===== config.mk =====
export PLATFORM = ihp-sg13g2
export DESIGN_NAME = tm_multiclass_infer
export DESIGN_NICKNAME = d
export VERILOG_FILES = /design/src/rtl/tm_pkg.sv /design/src/rtl/tm_clause_eval.sv /design/src/rtl/tm_multiclass_infer.sv
export SDC_FILE = /design/constraint.sdc
export NUM_CORES = 1
export LEC_CHECK = 0
export ABC_CLOCK_PERIOD_IN_PS = 3900
export BUFFER_PORTS_ARGS = -buffer_cell sg13g2_buf_2
export CORE_ASPECT_RATIO = 1.5
export CORE_MARGIN = 20
export CORE_UTILIZATION = 41
export DETAILED_ROUTE_END_ITERATION = 12
export GPL_TIMING_DRIVEN = 0
export PLACE_DENSITY = 0.63
export RECOVER_POWER = 100
export SKIP_LAST_GASP = 1
export SLEW_MARGIN = 30
export SYNTH_ARGS = -nofsm -noshare
export SYNTH_HDL_FRONTEND = slang
export SYNTH_SLANG_ARGS = --single-unit

===== constraint.sdc =====
create_clock -name clk -period 3.9 [get_ports clk]
set_input_delay 0.39 -clock clk [delete_from_list [all_inputs] [get_ports clk]]
set_output_delay 0.39 -clock clk [all_outputs]
set_load 0.02 [all_outputs]

===== src/rtl/tm_pkg.sv =====
// Shared types, default-configuration widths and helpers for the multi-class
// Tsetlin-machine inference pipeline.
package tm_pkg;

  typedef enum logic [1:0] {
    IDLE   = 2'd0,
    RUN    = 2'd1,
    RESULT = 2'd2
  } state_e;

  // Counter width for a modulo-n counter; never narrower than one bit.
  function automatic int cnt_width(input int n);
    return (n > 1) ? $clog2(n) : 1;
  endfunction

  // Widths for the default configuration. Instances compute their own from
  // their parameters with cnt_width().
  localparam int DEF_CLASSES   = 10;
  localparam int DEF_CLAUSES   = 2000;
  localparam int DEF_LA_CHUNKS = 49;
  localparam int CLS_W = cnt_width(DEF_CLASSES);
  localparam int CL_W  = cnt_width(DEF_CLAUSES);
  localparam int CH_W  = cnt_width(DEF_LA_CHUNKS);

  // Saturate a class sum into [-t, +t].
  function automatic int sat_clamp(input int acc, input int t);
    if (acc > t)  return t;
    if (acc < -t) return -t;
    return acc;
  endfunction

endpackage


===== src/rtl/tm_clause_eval.sv =====
// Per-clause chunk reduction: accumulates the violation flag and the
// "any include bit set" flag across the chunks of one clause and produces the
// clause output combinationally on the clause's last chunk.
module tm_clause_eval #(
  parameter int                  CHUNK_W   = 32,
  parameter logic [CHUNK_W-1:0]  FILTER    = '1,
  parameter int                  EMPTY_OUT = 0
) (
  input  logic               clk,
  input  logic               rst,
  input  logic               clr,
  input  logic               xfer,
  input  logic               last_chunk,
  input  logic [CHUNK_W-1:0] ta_include,
  input  logic [CHUNK_W-1:0] literals,
  output logic               clause_out
);

  logic               fail_q;
  logic               any_inc_q;
  logic [CHUNK_W-1:0] mask;
  logic               fail_nxt;
  logic               any_inc_nxt;

  // Only the last chunk of a clause carries padding bits that must be ignored.
  assign mask        = last_chunk ? FILTER : {CHUNK_W{1'b1}};
  assign fail_nxt    = fail_q    | (|(ta_include & ~literals & mask));
  assign any_inc_nxt = any_inc_q | (|(ta_include & mask));

  // Clause output including the chunk being transferred now.
  always_comb begin
    clause_out = 1'b0;
    if (!fail_nxt) clause_out = any_inc_nxt ? 1'b1 : (EMPTY_OUT != 0);
  end

  // Flags track the clause in progress and restart at every clause boundary.
  always_ff @(posedge clk or posedge rst) begin
    if (rst) begin
      fail_q    <= 1'b0;
      any_inc_q <= 1'b0;
    end else if (clr || (xfer && last_chunk)) begin
      fail_q    <= 1'b0;
      any_inc_q <= 1'b0;
    end else if (xfer) begin
      fail_q    <= fail_nxt;
      any_inc_q <= any_inc_nxt;
    end
  end

endmodule


===== src/rtl/tm_multiclass_infer.sv =====
// Multi-class Tsetlin-machine inference: streams include/literal chunks for all
// classes (class outermost, clause middle, chunk innermost), accumulates the
// polarity-weighted clause votes per class, clamps each class sum to
// [-THRESHOLD, +THRESHOLD] and returns the running argmax.
//
// Handshakes: a chunk moves when in_valid && in_ready in the same cycle;
// in_ready depends only on state and stop_flag, never on in_valid. The result
// is offered with out_valid, held stable with its data until the cycle where
// out_valid && out_ready, and never withdrawn before that.
module tm_multiclass_infer
  import tm_pkg::*;
#(
  parameter int          CLASSES   = DEF_CLASSES,
  parameter int          CLAUSES   = DEF_CLAUSES,
  parameter int          LA_CHUNKS = DEF_LA_CHUNKS,
  parameter int          CHUNK_W   = 32,
  parameter logic [31:0] FILTER    = 32'hFFFF_FFFF,
  parameter int          THRESHOLD = 128,
  parameter int          SUM_W     = 16,
  parameter int          EMPTY_OUT = 0
) (
  input  logic                       clk,
  input  logic                       rst_flag,
  input  logic                       start,
  input  logic                       stop_flag,
  input  logic                       in_valid,
  output logic                       in_ready,
  input  logic [CHUNK_W-1:0]         ta_include,
  input  logic [CHUNK_W-1:0]         literals,
  output logic                       busy,
  output logic                       out_valid,
  input  logic                       out_ready,
  output logic [$clog2(CLASSES)-1:0] out_class,
  output logic signed [SUM_W-1:0]    out_sum,
  output state_e                     dbg_state
);

  localparam int CLS_W_I = cnt_width(CLASSES);
  localparam int CL_W_I  = cnt_width(CLAUSES);
  localparam int CH_W_I  = cnt_width(LA_CHUNKS);

  state_e                      state;
  logic [CH_W_I-1:0]           chunk_cnt;
  logic [CL_W_I-1:0]           clause_cnt;
  logic [CLS_W_I-1:0]          class_cnt;
  logic signed [SUM_W-1:0]     acc;
  logic signed [SUM_W-1:0]     best_sum;
  logic [CLS_W_I-1:0]          best_idx;

  logic                        xfer;
  logic                        last_chunk;
  logic                        last_clause;
  logic                        last_class;
  logic                        clause_out;
  logic signed [SUM_W-1:0]     vote;
  logic signed [SUM_W-1:0]     acc_nxt;
  logic signed [SUM_W-1:0]     clamp_val;
  logic                        take;

  assign in_ready    = (state == RUN) && !stop_flag;
  assign busy        = (state != IDLE);
  assign dbg_state   = state;
  assign xfer        = in_valid && in_ready;
  assign last_chunk  = (chunk_cnt  == CH_W_I'(LA_CHUNKS - 1));
  assign last_clause = (clause_cnt == CL_W_I'(CLAUSES - 1));
  assign last_class  = (class_cnt  == CLS_W_I'(CLASSES - 1));

  // Even clauses vote for the class, odd clauses against it.
  assign vote      = $signed({{(SUM_W-1){1'b0}}, clause_out});
  assign acc_nxt   = clause_cnt[0] ? (acc - vote) : (acc + vote);
  assign clamp_val = SUM_W'(sat_clamp(int'(acc_nxt), THRESHOLD));
  // Strict comparison keeps the lower index on ties.
  assign take      = (class_cnt == '0) || (clamp_val > best_sum);

  tm_clause_eval #(
    .CHUNK_W   (CHUNK_W),
    .FILTER    (FILTER[CHUNK_W-1:0]),
    .EMPTY_OUT (EMPTY_OUT)
  ) u_clause_eval (
    .clk        (clk),
    .rst        (rst_flag),
    .clr        (state == IDLE && start),
    .xfer       (xfer),
    .last_chunk (last_chunk),
    .ta_include (ta_include),
    .literals   (literals),
    .clause_out (clause_out)
  );

  // Control FSM plus counters, class accumulator, argmax and result registers.
  always_ff @(posedge clk or posedge rst_flag) begin
    if (rst_flag) begin
      state      <= IDLE;
      chunk_cnt  <= '0;
      clause_cnt <= '0;
      class_cnt  <= '0;
      acc        <= '0;
      best_sum   <= '0;
      best_idx   <= '0;
      out_valid  <= 1'b0;
      out_class  <= '0;
      out_sum    <= '0;
    end else begin
      case (state)
        IDLE: begin
          if (start) begin
            state      <= RUN;
            chunk_cnt  <= '0;
            clause_cnt <= '0;
            class_cnt  <= '0;
            acc        <= '0;
          end
        end
        RUN: begin
          if (xfer) begin
            if (!last_chunk) begin
              chunk_cnt <= chunk_cnt + 1'b1;
            end else begin
              chunk_cnt <= '0;
              if (!last_clause) begin
                clause_cnt <= clause_cnt + 1'b1;
                acc        <= acc_nxt;
              end else begin
                clause_cnt <= '0;
                acc        <= '0;
                if (take) begin
                  best_sum <= clamp_val;
                  best_idx <= class_cnt;
                end
                if (!last_class) begin
                  class_cnt <= class_cnt + 1'b1;
                end else begin
                  class_cnt <= '0;
                  state     <= RESULT;
                  out_valid <= 1'b1;
                  out_class <= take ? class_cnt : best_idx;
                  out_sum   <= take ? clamp_val : best_sum;
                end
              end
            end
          end
        end
        RESULT: begin
          if (out_ready) begin
            state     <= IDLE;
            out_valid <= 1'b0;
          end
        end
        default: state <= IDLE;
      endcase
    end
  end

endmodule


==> impl_metrics.py, run 1 <==
metrics = {
    "status": {
        "status": "finished, violations left",
        "violations": "fanout limit",
    },
    "clocking": {
        "tritoncts_num_sinks": 82,
        "cts_tree": "built",
        "clk_root_buffer_cell": "buf_8",
        "cts_max_level": 4,
        "clk_transition_reported_paths_ns": 0.03,
        "cts_hold_buffers": 0,
        "total_cts_buffers": 17,
        "clock_latency_ns": 0.30,
        "clk_path_buf_depth": 2,
    },
    "timing": {
        "setup-tns-final_ns": 0,
        "final_min_period_over_clock_period": 0.937,
        "final_report_max_slew_violation_count": 0,
        "setup-violations-final": 0,
        "holdWs_ns": 0.243,
        "max_freq_mhz": 274,
        "finalCriticalPeriod_ns": 3.65,
        "relSlewSlack": 0.686,
        "drv_fanout": 1,
        "worst_pin_slew_ns": 0.786,
        "worst_setup_skew_after_layout_ns": 0.0115,
        "report.final.hold_viol_count": 0,
    },
    "flow_run": {
        "maxCapViolCount": 0,
    },
    "place": {
        "placement.io_buffers": 94,
        "gpl.final_weighted_congestion": 0.624,
        "dp_hpwl_um": 20100,
    },
    "power_and_ir_drop": {
        "combinationalPowerShare": 0.052,
        "total_leakage_power_nw": 840,
        "areal_power_density_over_the_cells_mw_per_mm2": 176,
        "report.power.total_mw": 2.21,
        "swShare": 0.168,
        "clkPwrFrac": 0.416,
        "vdd_drop_max_uv": 4070,
        "internal-power_mw": 1.84,
        "seq_power_share": 0.532,
        "total_switching_power_mw": 0.372,
    },
    "routing": {
        "routed_wire_length_per_instance_um": 27.0,
        "detail_route.iter0.violations": 309,
        "drt_drc_violations_left": 0,
        "ant_nets": 0,
        "metal2Wirelength_um": 12800,
        "finalWirelength_um": 24900,
        "vias": 6030,
        "drt_first_pass_iters": 4,
        "route.metal3.wl_um": 10700,
        "metal4WireLength_um": 1510,
        "post_drt_via_cell_ratio": 6.53,
    },
    "floorplanning": {
        "floorplan.die.width_um": 171,
        "top_level_ports": 95,
        "core_region_area_mm2": 0.0251,
        "num_rows": 51,
        "dieArea_mm2": 0.0402,
        "tapCellCount": 0,
        "initial_utilization": 0.418,
        "fp.dieH_um": 236,
    },
    "critical_path": {
        "worst_r2r_path_depth": 25,
        "path_max_fanout": 8,
        "cell_seen_most_often_among_critical_path_stages": "buf_1",
        "setup.worst_path.start": "acc[2]",
        "worstPathBufferInverterCount": 11,
        "max_stage_delay_ns": 0.22,
        "critPathCaptureType": "register",
        "critical_path.startpoint_type": "register",
        "r2r_slack_ns": 0.25,
        "timing_worst_setup_path_type": "reg -> reg",
        "worst_path_max_delay_cell": "and4_1",
        "arrival_ns": 3.83,
        "terminus_of_the_critical_flop_to_flop_path": "best_sum[9]",
        "critical_path.reg2reg.startpoint": "acc[2]",
        "critPathTopFamily": "buffers and inverters",
        "cp_data_required_time_ns": 4.08,
    },
    "synth": {
        "post_synth.cell_area_avg_um2": 14.2,
        "synthesis.area_mm2": 0.0105,
        "synth-seq-area-share": 0.383,
        "synth-main-ff-cell": "dfrbpq_1",
        "synth_fp_nets": 808,
        "netlist-cell-type-count": 33,
        "postSynthCellCount": 738,
        "postSynthRegisterBits": 82,
        "yosys_warnings": 1,
    },
    "final_layout": {
        "area_growth_pct": 19.9,
        "number_of_nets_in_the_final_layout": 982,
        "fillers": 1532,
        "diodes": 0,
        "layout_commonest_cell": "buf_1",
        "final_cell_mix": "buf_1, buf_2, dfrbpq_1",
        "final_layout_size_suffix_gt1_frac": 0.131,
    },
    "hold_path": {
        "holdPathStages": 2,
        "min_to": "out_valid",
        "min_from": "out_ready",
        "worst_hold_path_type": "in -> reg",
    },
    "global_route": {
        "number_of_antenna_violations_at_the_first_check_in_global_routing": 0,
        "first_global_vias": 5753,
        "grt_max_degree": 17,
        "first_pass_grt_wire_length_um": 38500,
        "all_layer_global_routing_usage": 0.0853,
        "grt.overflow.total": 0,
    },
}
state kept, by name, indices dropped and copies added (netlist names):
register and cells:
chunk_cnt 6, best_sum 16, acc 16, out_class 4
u_clause_eval.fail_q 1, dbg_state 2, out_valid 1, best_idx 4
class_cnt 4, clause_cnt 11, out_sum 16, u_clause_eval.any_inc_q 1
power groups by stage:
stage,Sequential (mW),Combinational [mW],Clock (mW)
3_3_place_gp,1.19,0.107,0
6_report,1.18,0.116,0.919
3_5_place_dp,1.19,0.114,0
5_1_grt,1.18,0.129,0.972
2_1_floorplan,1.18,0.0672,0
4_1_cts,1.18,0.115,0.938
synth_stat cells (14+ instances only):
library cell,instances,area [µm²]
a21oi_1,35,318
nor4_1,34,370
nor2_1,65,472
inv_1,36,196
buf_1,36,261
nand3_1,32,290
and2_1,24,218
nor2b_1,33,299
or4_1,14,203
nand4_1,21,229
nand2_1,67,486
mux2_1,22,399
nor3_1,21,191
dfrbpq_1,82,4020
nand2b_1,16,145
xnor2_1,14,203
a22oi_1,34,369
o21ai_1,70,635
metal layers:
metal / track usage / share of wire
Metal2: 0.224 / 0.51
Metal3: 0.126 / 0.43
Metal4: 0.00261 / 0.061
Metal5: 0 / 0
how the worst max path moves through the flow:
| stage | to | slack, ns | depth (start not counted) |
|---|---|---|---|
| finish | best_sum[9] | 0.25 | 25 |
| CTS | best_idx[1] | 0.06 | 25 |
| global placement | best_idx[1] | 0.17 | 21 |
| floorplan | best_sum[10] | 0.90 | 20 |
| global route | best_sum[9] | -0.02 | 25 |
| detailed placement | best_sum[9] | -0.58 | 25 |
cell type report:
cell class / count / area [µm²] / area share
Buffer: 58 / 621 / 0.0494
Clock buffer: 17 / 749 / 0.0597
Clock inverter: 14 / 76.2 / 0.00607
Inverter: 36 / 196 / 0.0156
Multi-Input combinational cell: 562 / 5640 / 0.449
Sequential cell: 82 / 4020 / 0.320
Timing Repair Buffer: 155 / 1260 / 0.100
logic make-up after synthesis:
kind of cell | after synthesis | share of synthesized area
AND/OR/NAND/NOR | 358 | 0.317
AO/OA/AOI/OAI | 160 | 0.153
buffers and inverters | 94 | 0.0779
flip-flops | 82 | 0.383
XOR/XNOR | 22 | 0.0305
multiplexers | 22 | 0.0381
what timing repair did:
| action | in CTS | in global routing |
|---|---|---|
| pin swaps | 3 | 6 |
| setup buffers | 4 | 9 |
| gates resized for setup | 1 | 2 |
| setup endpoints to repair | 13 | 20 |
metrics by stage:
step / util / setup slack [ns] / instance area, µm² / cells
after floorplan: - / 0.895 / 10500 / 738
after global placement: 0.452 / 0.169 / 11300 / 832
after detailed placement: 0.466 / -0.579 / 11700 / 880
after CTS: 0.500 / 0.0573 / 12500 / 915
after global routing: 0.501 / -0.0182 / 12600 / 924
final: 0.501 / 0.245 / 12600 / 924
Note: power is estimated with default switching activity, not from simulation.
==> run 2, diff against run 1 <==
--- a/config.mk
+++ b/config.mk
@@ -5,7 +5,7 @@
 export SDC_FILE = /design/constraint.sdc
 export NUM_CORES = 1
 export LEC_CHECK = 0
-export ABC_CLOCK_PERIOD_IN_PS = 3900
+export ABC_CLOCK_PERIOD_IN_PS = 4340
 export BUFFER_PORTS_ARGS = -buffer_cell sg13g2_buf_2
 export CORE_ASPECT_RATIO = 1.5
 export CORE_MARGIN = 20
==> constraint.sdc (replaced) <==
create_clock -name clk -period 4.34 [get_ports clk]
set_input_delay 0.434 -clock clk [delete_from_list [all_inputs] [get_ports clk]]
set_output_delay 0.434 -clock clk [all_outputs]
set_load 0.02 [all_outputs]
==> run 2 against run 1 <==
  * Sequential power down 10%
  * Flip-flop and latch count unchanged
  * The flow still finishes with violations (fanout limit)
  * Largest power group unchanged
  * Sequential share of layout area up 0.27 points
  * Critical path type is now in -> reg
  * Register-to-register slack better by 0.21 ns
  * Count of clock-buffer cells in the layout unchanged
  * Final area down 0.84%
==> impl_metrics.py, run 2 (synthesis results as in run 1) <==
metrics = {
    "final_layout": {
        "finish.utilization": 0.497,
        "layout_commonest_cell": "buf_1",
        "reg_top3": "acc (16), best_sum (16), out_sum (16)",
        "final_cell_mix": "buf_1, dfrbpq_1, buf_2",
        "diodes": 0,
        "area_growth_pct": 18.9,
        "finalInstanceArea_mm2": 0.0125,
        "non_filler_instances": 912,
        "final_layout_size_suffix_gt1_frac": 0.125,
        "number_of_nets_in_the_final_layout": 970,
    },
    "global_route": {
        "grt.overflow.total": 0,
        "first_global_vias": 5738,
        "all_layer_global_routing_usage": 0.0852,
        "first_pass_grt_wire_length_um": 38500,
        "number_of_antenna_violations_at_the_first_check_in_global_routing": 0,
        "grt_max_degree": 17,
    },
    "timing": {
        "finalCriticalPeriod_ns": 3.98,
        "holdWs_ns": 0.276,
        "report.final.hold_viol_count": 0,
        "worst_setup_skew_after_layout_ns": 0.0114,
        "final_report_max_slew_violation_count": 0,
        "drv_fanout": 1,
        "max_freq_mhz": 251,
        "relSlewSlack": 0.671,
        "final_min_period_over_clock_period": 0.916,
        "setup-violations-final": 0,
        "worst_pin_slew_ns": 0.824,
        "rsz0062_at_grt": "false",
    },
    "place": {
        "placement.io_buffers": 94,
        "gpl.final_weighted_congestion": 0.624,
        "place_area_mm2": 0.0117,
        "dp_hpwl_um": 20100,
        "placedCellCount": 880,
    },
    "power_and_ir_drop": {
        "report.power.total_mw": 1.99,
        "total_switching_power_mw": 0.334,
        "seq_power_share": 0.532,
        "internal-power_mw": 1.65,
        "total_leakage_power_nw": 847,
        "swShare": 0.168,
        "vdd_drop_max_uv": 3620,
        "combinationalPowerShare": 0.052,
        "clkPwrFrac": 0.416,
        "areal_power_density_over_the_cells_mw_per_mm2": 159,
    },
    "routing": {
        "metal4WireLength_um": 1710,
        "metal2Wirelength_um": 12500,
        "vias": 5964,
        "routed_wire_length_per_instance_um": 27.2,
        "drt_first_pass_iters": 4,
        "drt_drc_violations_left": 0,
        "finalWirelength_um": 24800,
        "detail_route.iter0.violations": 305,
        "route.metal3.wl_um": 10600,
        "post_drt_via_cell_ratio": 6.54,
        "ant_nets": 0,
    },
    "hold_path": {
        "worst_hold_path_type": "reg -> reg",
        "holdPathStages": 2,
    },
    "clocking": {
        "clk_root_buffer_cell": "buf_8",
        "cts_hold_buffers": 0,
        "total_cts_buffers": 17,
        "clk_path_buf_depth": 2,
        "clock_latency_ns": 0.30,
        "cts_max_level": 4,
        "cts_tree": "built",
        "clk_transition_reported_paths_ns": 0.03,
        "tritoncts_num_sinks": 82,
    },
    "floorplanning": {
        "top_level_ports": 95,
        "tapCellCount": 0,
        "initial_utilization": 0.418,
        "floorplan.die.width_um": 171,
        "core_region_area_mm2": 0.0251,
        "num_rows": 51,
        "fp.dieH_um": 236,
        "dieArea_mm2": 0.0402,
    },
    "critical_path": {
        "worst_r2r_path_depth": 23,
        "path_max_fanout": 8,
        "critical_path.startpoint_type": "primary input",
        "timing_worst_setup_path_type": "in -> reg",
        "critPathCaptureType": "register",
        "cp_data_required_time_ns": 4.52,
        "arrival_ns": 4.15,
    },
    "status": {
        "status": "finished, violations left",
        "violations": "fanout limit",
    },
    "flow_run": {
        "maxCapViolCount": 0,
    },
}
-- run 2: cell types whose count changed in the layout (fill, tap and decap cells not counted) --
| cell | before | now |
|---|---|---|
| buf_1 | 118 | 113 |
| buf_2 | 83 | 77 |
| buf_4 | 4 | 3 |
-- run 2: cell type report --
cell class                      count  area, µm²
Inverter                           36        196
Clock buffer                       17        749
Multi-Input combinational cell    562       5640
Sequential cell                    82       4020
Fill cell                        1529      12600
Timing Repair Buffer              143       1160
Clock inverter                     14       76.2
Buffer                             58        608
-- run 2: what timing repair did --
item,4_1_cts,5_1_grt
resized for setup,0,1
endpoints found under the setup margin,0,8
setup buffers,0,1
-- run 2: power by group through the flow --
stage                     sequential, mW  combinational, mW  clock [mW]
after global placement              1.07             0.0960           0
after CTS                           1.06              0.103       0.843
after global routing                1.06              0.115       0.873
final                               1.06              0.102       0.826
after detailed placement            1.07              0.103           0
after floorplan                     1.06             0.0604           0
-- run 2: stage by stage --
step,setup slack (ns),setup TNS (ns)
3_5_place_dp,-0.183,-1.44
3_3_place_gp,0.565,0
4_1_cts,0.116,0
6_report,0.364,0
5_1_grt,0.0452,0
2_1_floorplan,1.29,0
-- run 2: path summary, 6_finish.rpt --
path                       slack [ns]            to            startpoint
max                              0.36   best_sum[9]        ta_include[19]
min                              0.28  out_class[2]          out_class[2]
max reg2reg                      0.46   best_sum[9]  u_clause_eval.fail_q
min reg2reg                      0.28  out_class[2]          out_class[2]
max in group asynchronous        2.98  best_sum[10]              rst_flag
min in group asynchronous        0.54        acc[7]              rst_flag
-- run 2: layer usage --
metal / GRT usage / vias to the layer above / share of wire
Metal1: - / 3008 / -
Metal2: 0.224 / 2712 / 0.50
Metal4: 0.00261 / 0 / 0.069
Metal5: 0 / - / 0
Metal3: 0.126 / 244 / 0.43
-- run 2: worst max-delay path, stage by stage --
cell and delay (ns):
buf_2 0.06, nor2b_1 0.07, nor4_2 0.15, nand4_1 0.26, or4_1 0.26, buf_4 0.09, buf_1 0.18, buf_1 0.16
buf_1 0.19, o21ai_1 0.21, and4_1 0.22, buf_4 0.12, a22oi_1 0.07, buf_4 0.11, buf_8 0.08, buf_1 0.15
o21ai_1 0.13, nand3_1 0.10, a221oi_1 0.28, a21oi_2 0.18, nor2_2 0.11, buf_8 0.13, buf_16 0.08, buf_2 0.15
mux2_1 0.19
==> run 3, diff against run 2 <==
--- a/config.mk
+++ b/config.mk
@@ -6,7 +6,7 @@
 export NUM_CORES = 1
 export LEC_CHECK = 0
 export ABC_CLOCK_PERIOD_IN_PS = 4340
-export BUFFER_PORTS_ARGS = -buffer_cell sg13g2_buf_2
+export BUFFER_PORTS_ARGS = -buffer_cell sg13g2_buf_4
 export CORE_ASPECT_RATIO = 1.5
 export CORE_MARGIN = 20
 export CORE_UTILIZATION = 41
==> run 3 against run 2 <==
  * The flow still finishes with violations (fanout limit)
  * Total power up 0.88%
  * Clock skew down 0.0036 ns
  * Count of clock-buffer cells in the layout unchanged
  * Setup slack worse by 0.041 ns
  * Clock power about the same
  * Non-clock buffer count up 1
  * Register-to-register slack worse by 0.05 ns
  * Critical path depth unchanged
  * Critical endpoint is now best_sum[14]
  * Largest power group unchanged
  * Highest routed layer is now Metal5
==> impl_metrics.py, run 3 (synthesis results as in run 1) <==
metrics = {
    "floorplanning": {
        "initial_utilization": 0.418,
        "floorplan.die.width_um": 171,
        "fp.dieH_um": 236,
        "num_rows": 51,
        "top_level_ports": 95,
        "tapCellCount": 0,
        "core_region_area_mm2": 0.0251,
        "dieArea_mm2": 0.0402,
    },
    "timing": {
        "report.final.hold_viol_count": 0,
        "worst_pin_slew_ns": 0.790,
        "setup-violations-final": 0,
        "max_freq_mhz": 249,
        "final_min_period_over_clock_period": 0.926,
        "drv_fanout": 1,
        "worst_setup_skew_after_layout_ns": 0.00785,
        "holdWs_ns": 0.278,
        "relSlewSlack": 0.685,
        "setup-tns-final_ns": 0,
        "rsz0062_at_grt": "false",
        "final_report_max_slew_violation_count": 0,
        "finalCriticalPeriod_ns": 4.02,
    },
    "power_and_ir_drop": {
        "vdd_drop_max_uv": 9790,
        "total_leakage_power_nw": 847,
        "report.power.total_mw": 2.00,
        "areal_power_density_over_the_cells_mw_per_mm2": 156,
    },
    "routing": {
        "detail_route.iter0.violations": 456,
        "vias": 6071,
        "drt_first_pass_iters": 5,
        "post_drt_via_cell_ratio": 6.65,
        "ant_nets": 0,
        "routed_wire_length_per_instance_um": 28.4,
        "finalWirelength_um": 25900,
        "drt_drc_violations_left": 0,
    },
    "global_route": {
        "grt.metal2_usage": 0.235,
        "globalRoute.busiestLayer": "Metal2",
        "grtUsagemetal4": 0.00897,
        "grt_max_degree": 17,
        "first_pass_grt_wire_length_um": 40300,
        "grt.overflow.total": 0,
        "number_of_antenna_violations_at_the_first_check_in_global_routing": 0,
        "all_layer_global_routing_usage": 0.0888,
        "first_global_vias": 5933,
        "grt.metal3_usage": 0.125,
    },
    "place": {
        "placement.io_buffers": 94,
        "gpl.final_weighted_congestion": 0.616,
        "dp_hpwl_um": 21100,
    },
    "critical_path": {
        "worstPathBufferInverterCount": 12,
        "terminus_of_the_critical_flop_to_flop_path": "best_sum[14]",
        "critical_path.startpoint_type": "primary input",
        "worst_r2r_path_depth": 23,
        "cell_seen_most_often_among_critical_path_stages": "buf_1",
        "arrival_ns": 4.19,
        "cp_data_required_time_ns": 4.52,
        "critPathTopFamily": "buffers and inverters",
        "path_max_fanout": 8,
        "timing_worst_setup_path_type": "in -> reg",
        "r2r_slack_ns": 0.41,
        "critical_path.reg2reg.startpoint": "acc[1]",
        "setup.worst_path.start": "ta_include[19]",
        "max_stage_delay_ns": 0.28,
        "worst_path_max_delay_cell": "a221oi_1",
        "critPathCaptureType": "register",
    },
    "status": {
        "status": "finished, violations left",
        "violations": "fanout limit",
    },
    "clocking": {
        "clock_latency_ns": 0.30,
        "total_cts_buffers": 17,
        "clk_transition_reported_paths_ns": 0.03,
        "clk_path_buf_depth": 2,
        "cts_max_level": 4,
        "cts_tree": "built",
        "tritoncts_num_sinks": 82,
        "clk_root_buffer_cell": "buf_8",
    },
    "final_layout": {
        "finish.utilization": 0.512,
        "diodes": 0,
        "layout_commonest_cell": "buf_1",
        "reg_top3": "acc (16), best_sum (16), out_sum (16)",
        "area_growth_pct": 22.6,
        "final_cell_mix": "buf_1, dfrbpq_1, buf_4",
        "fillers": 1433,
        "final_layout_size_suffix_gt1_frac": 0.123,
        "number_of_nets_in_the_final_layout": 971,
    },
    "hold_path": {
        "worst_hold_path_type": "in -> reg",
        "min_from": "out_ready",
        "min_to": "out_valid",
        "holdPathStages": 2,
    },
    "flow_run": {
        "maxCapViolCount": 0,
    },
}
## run 3: power breakdown
group	switching (mW)	internal [mW]
Combinational	0.0576	0.0610
Clock	0.265	0.561
Sequential	0.0157	1.04
Total	0.338	1.66
## run 3: worst max-delay path by stage
stage	endpoint	slack, ns	depth (start not counted)
2_1_floorplan	best_sum[10]	1.29	20
3_3_place_gp	best_idx[1]	0.58	21
3_5_place_dp	best_sum[14]	-0.13	25
4_1_cts	best_sum[14]	0.16	25
5_1_grt	best_sum[12]	0.07	25
6_report	best_sum[14]	0.32	25
## run 3: final cells by class
class,instances,area (µm²),share of cell area
clock inverter,14,76.2,0.00593
multi-input combinational,562,5640,0.439
buffer,58,615,0.0479
timing repair buffer,144,1550,0.120
sequential,82,4020,0.313
inverter,36,196,0.0153
clock buffer,17,749,0.0583
## run 3: layer usage
layer | vias up | wire length, µm | share of wire
Metal1 | 3012 | - | -
Metal2 | 2796 | 13300 | 0.51
Metal3 | 261 | 10700 | 0.41
Metal4 | 2 | 1900 | 0.073
Metal5 | - | 2 | 0.000077
## run 3: worst reg2reg max path: stages, from the launching register on
cell and delay (ns):
dfrbpq_1 0.20, buf_8 0.08, buf_1 0.15, nand3_1 0.11, buf_1 0.15, nor4_2 0.32
nand2_1 0.16, a21oi_2 0.11, xnor2_1 0.28, and4_1 0.24, buf_2 0.13, a22oi_1 0.09
buf_4 0.12, buf_8 0.08, buf_1 0.14, o21ai_1 0.12, nand3_1 0.10, a221oi_1 0.28
a21oi_2 0.19, nor2_2 0.11, buf_8 0.12, buf_16 0.08, buf_1 0.24, mux2_1 0.22
## run 3: metrics by stage
step	cells	instance area (µm²)	setup WS (ns)
finish	913	12800	0.323
detailed placement	881	12200	-0.134
global placement	832	11800	0.579
floorplan	738	10500	1.29
global route	913	12800	0.0666
CTS	912	13000	0.165
## run 3: timing repair
action                                  CTS  global route
hold buffers                              0             0
gates resized for setup                   0             0
endpoints found under the setup margin    0             8
setup buffers                             0             1
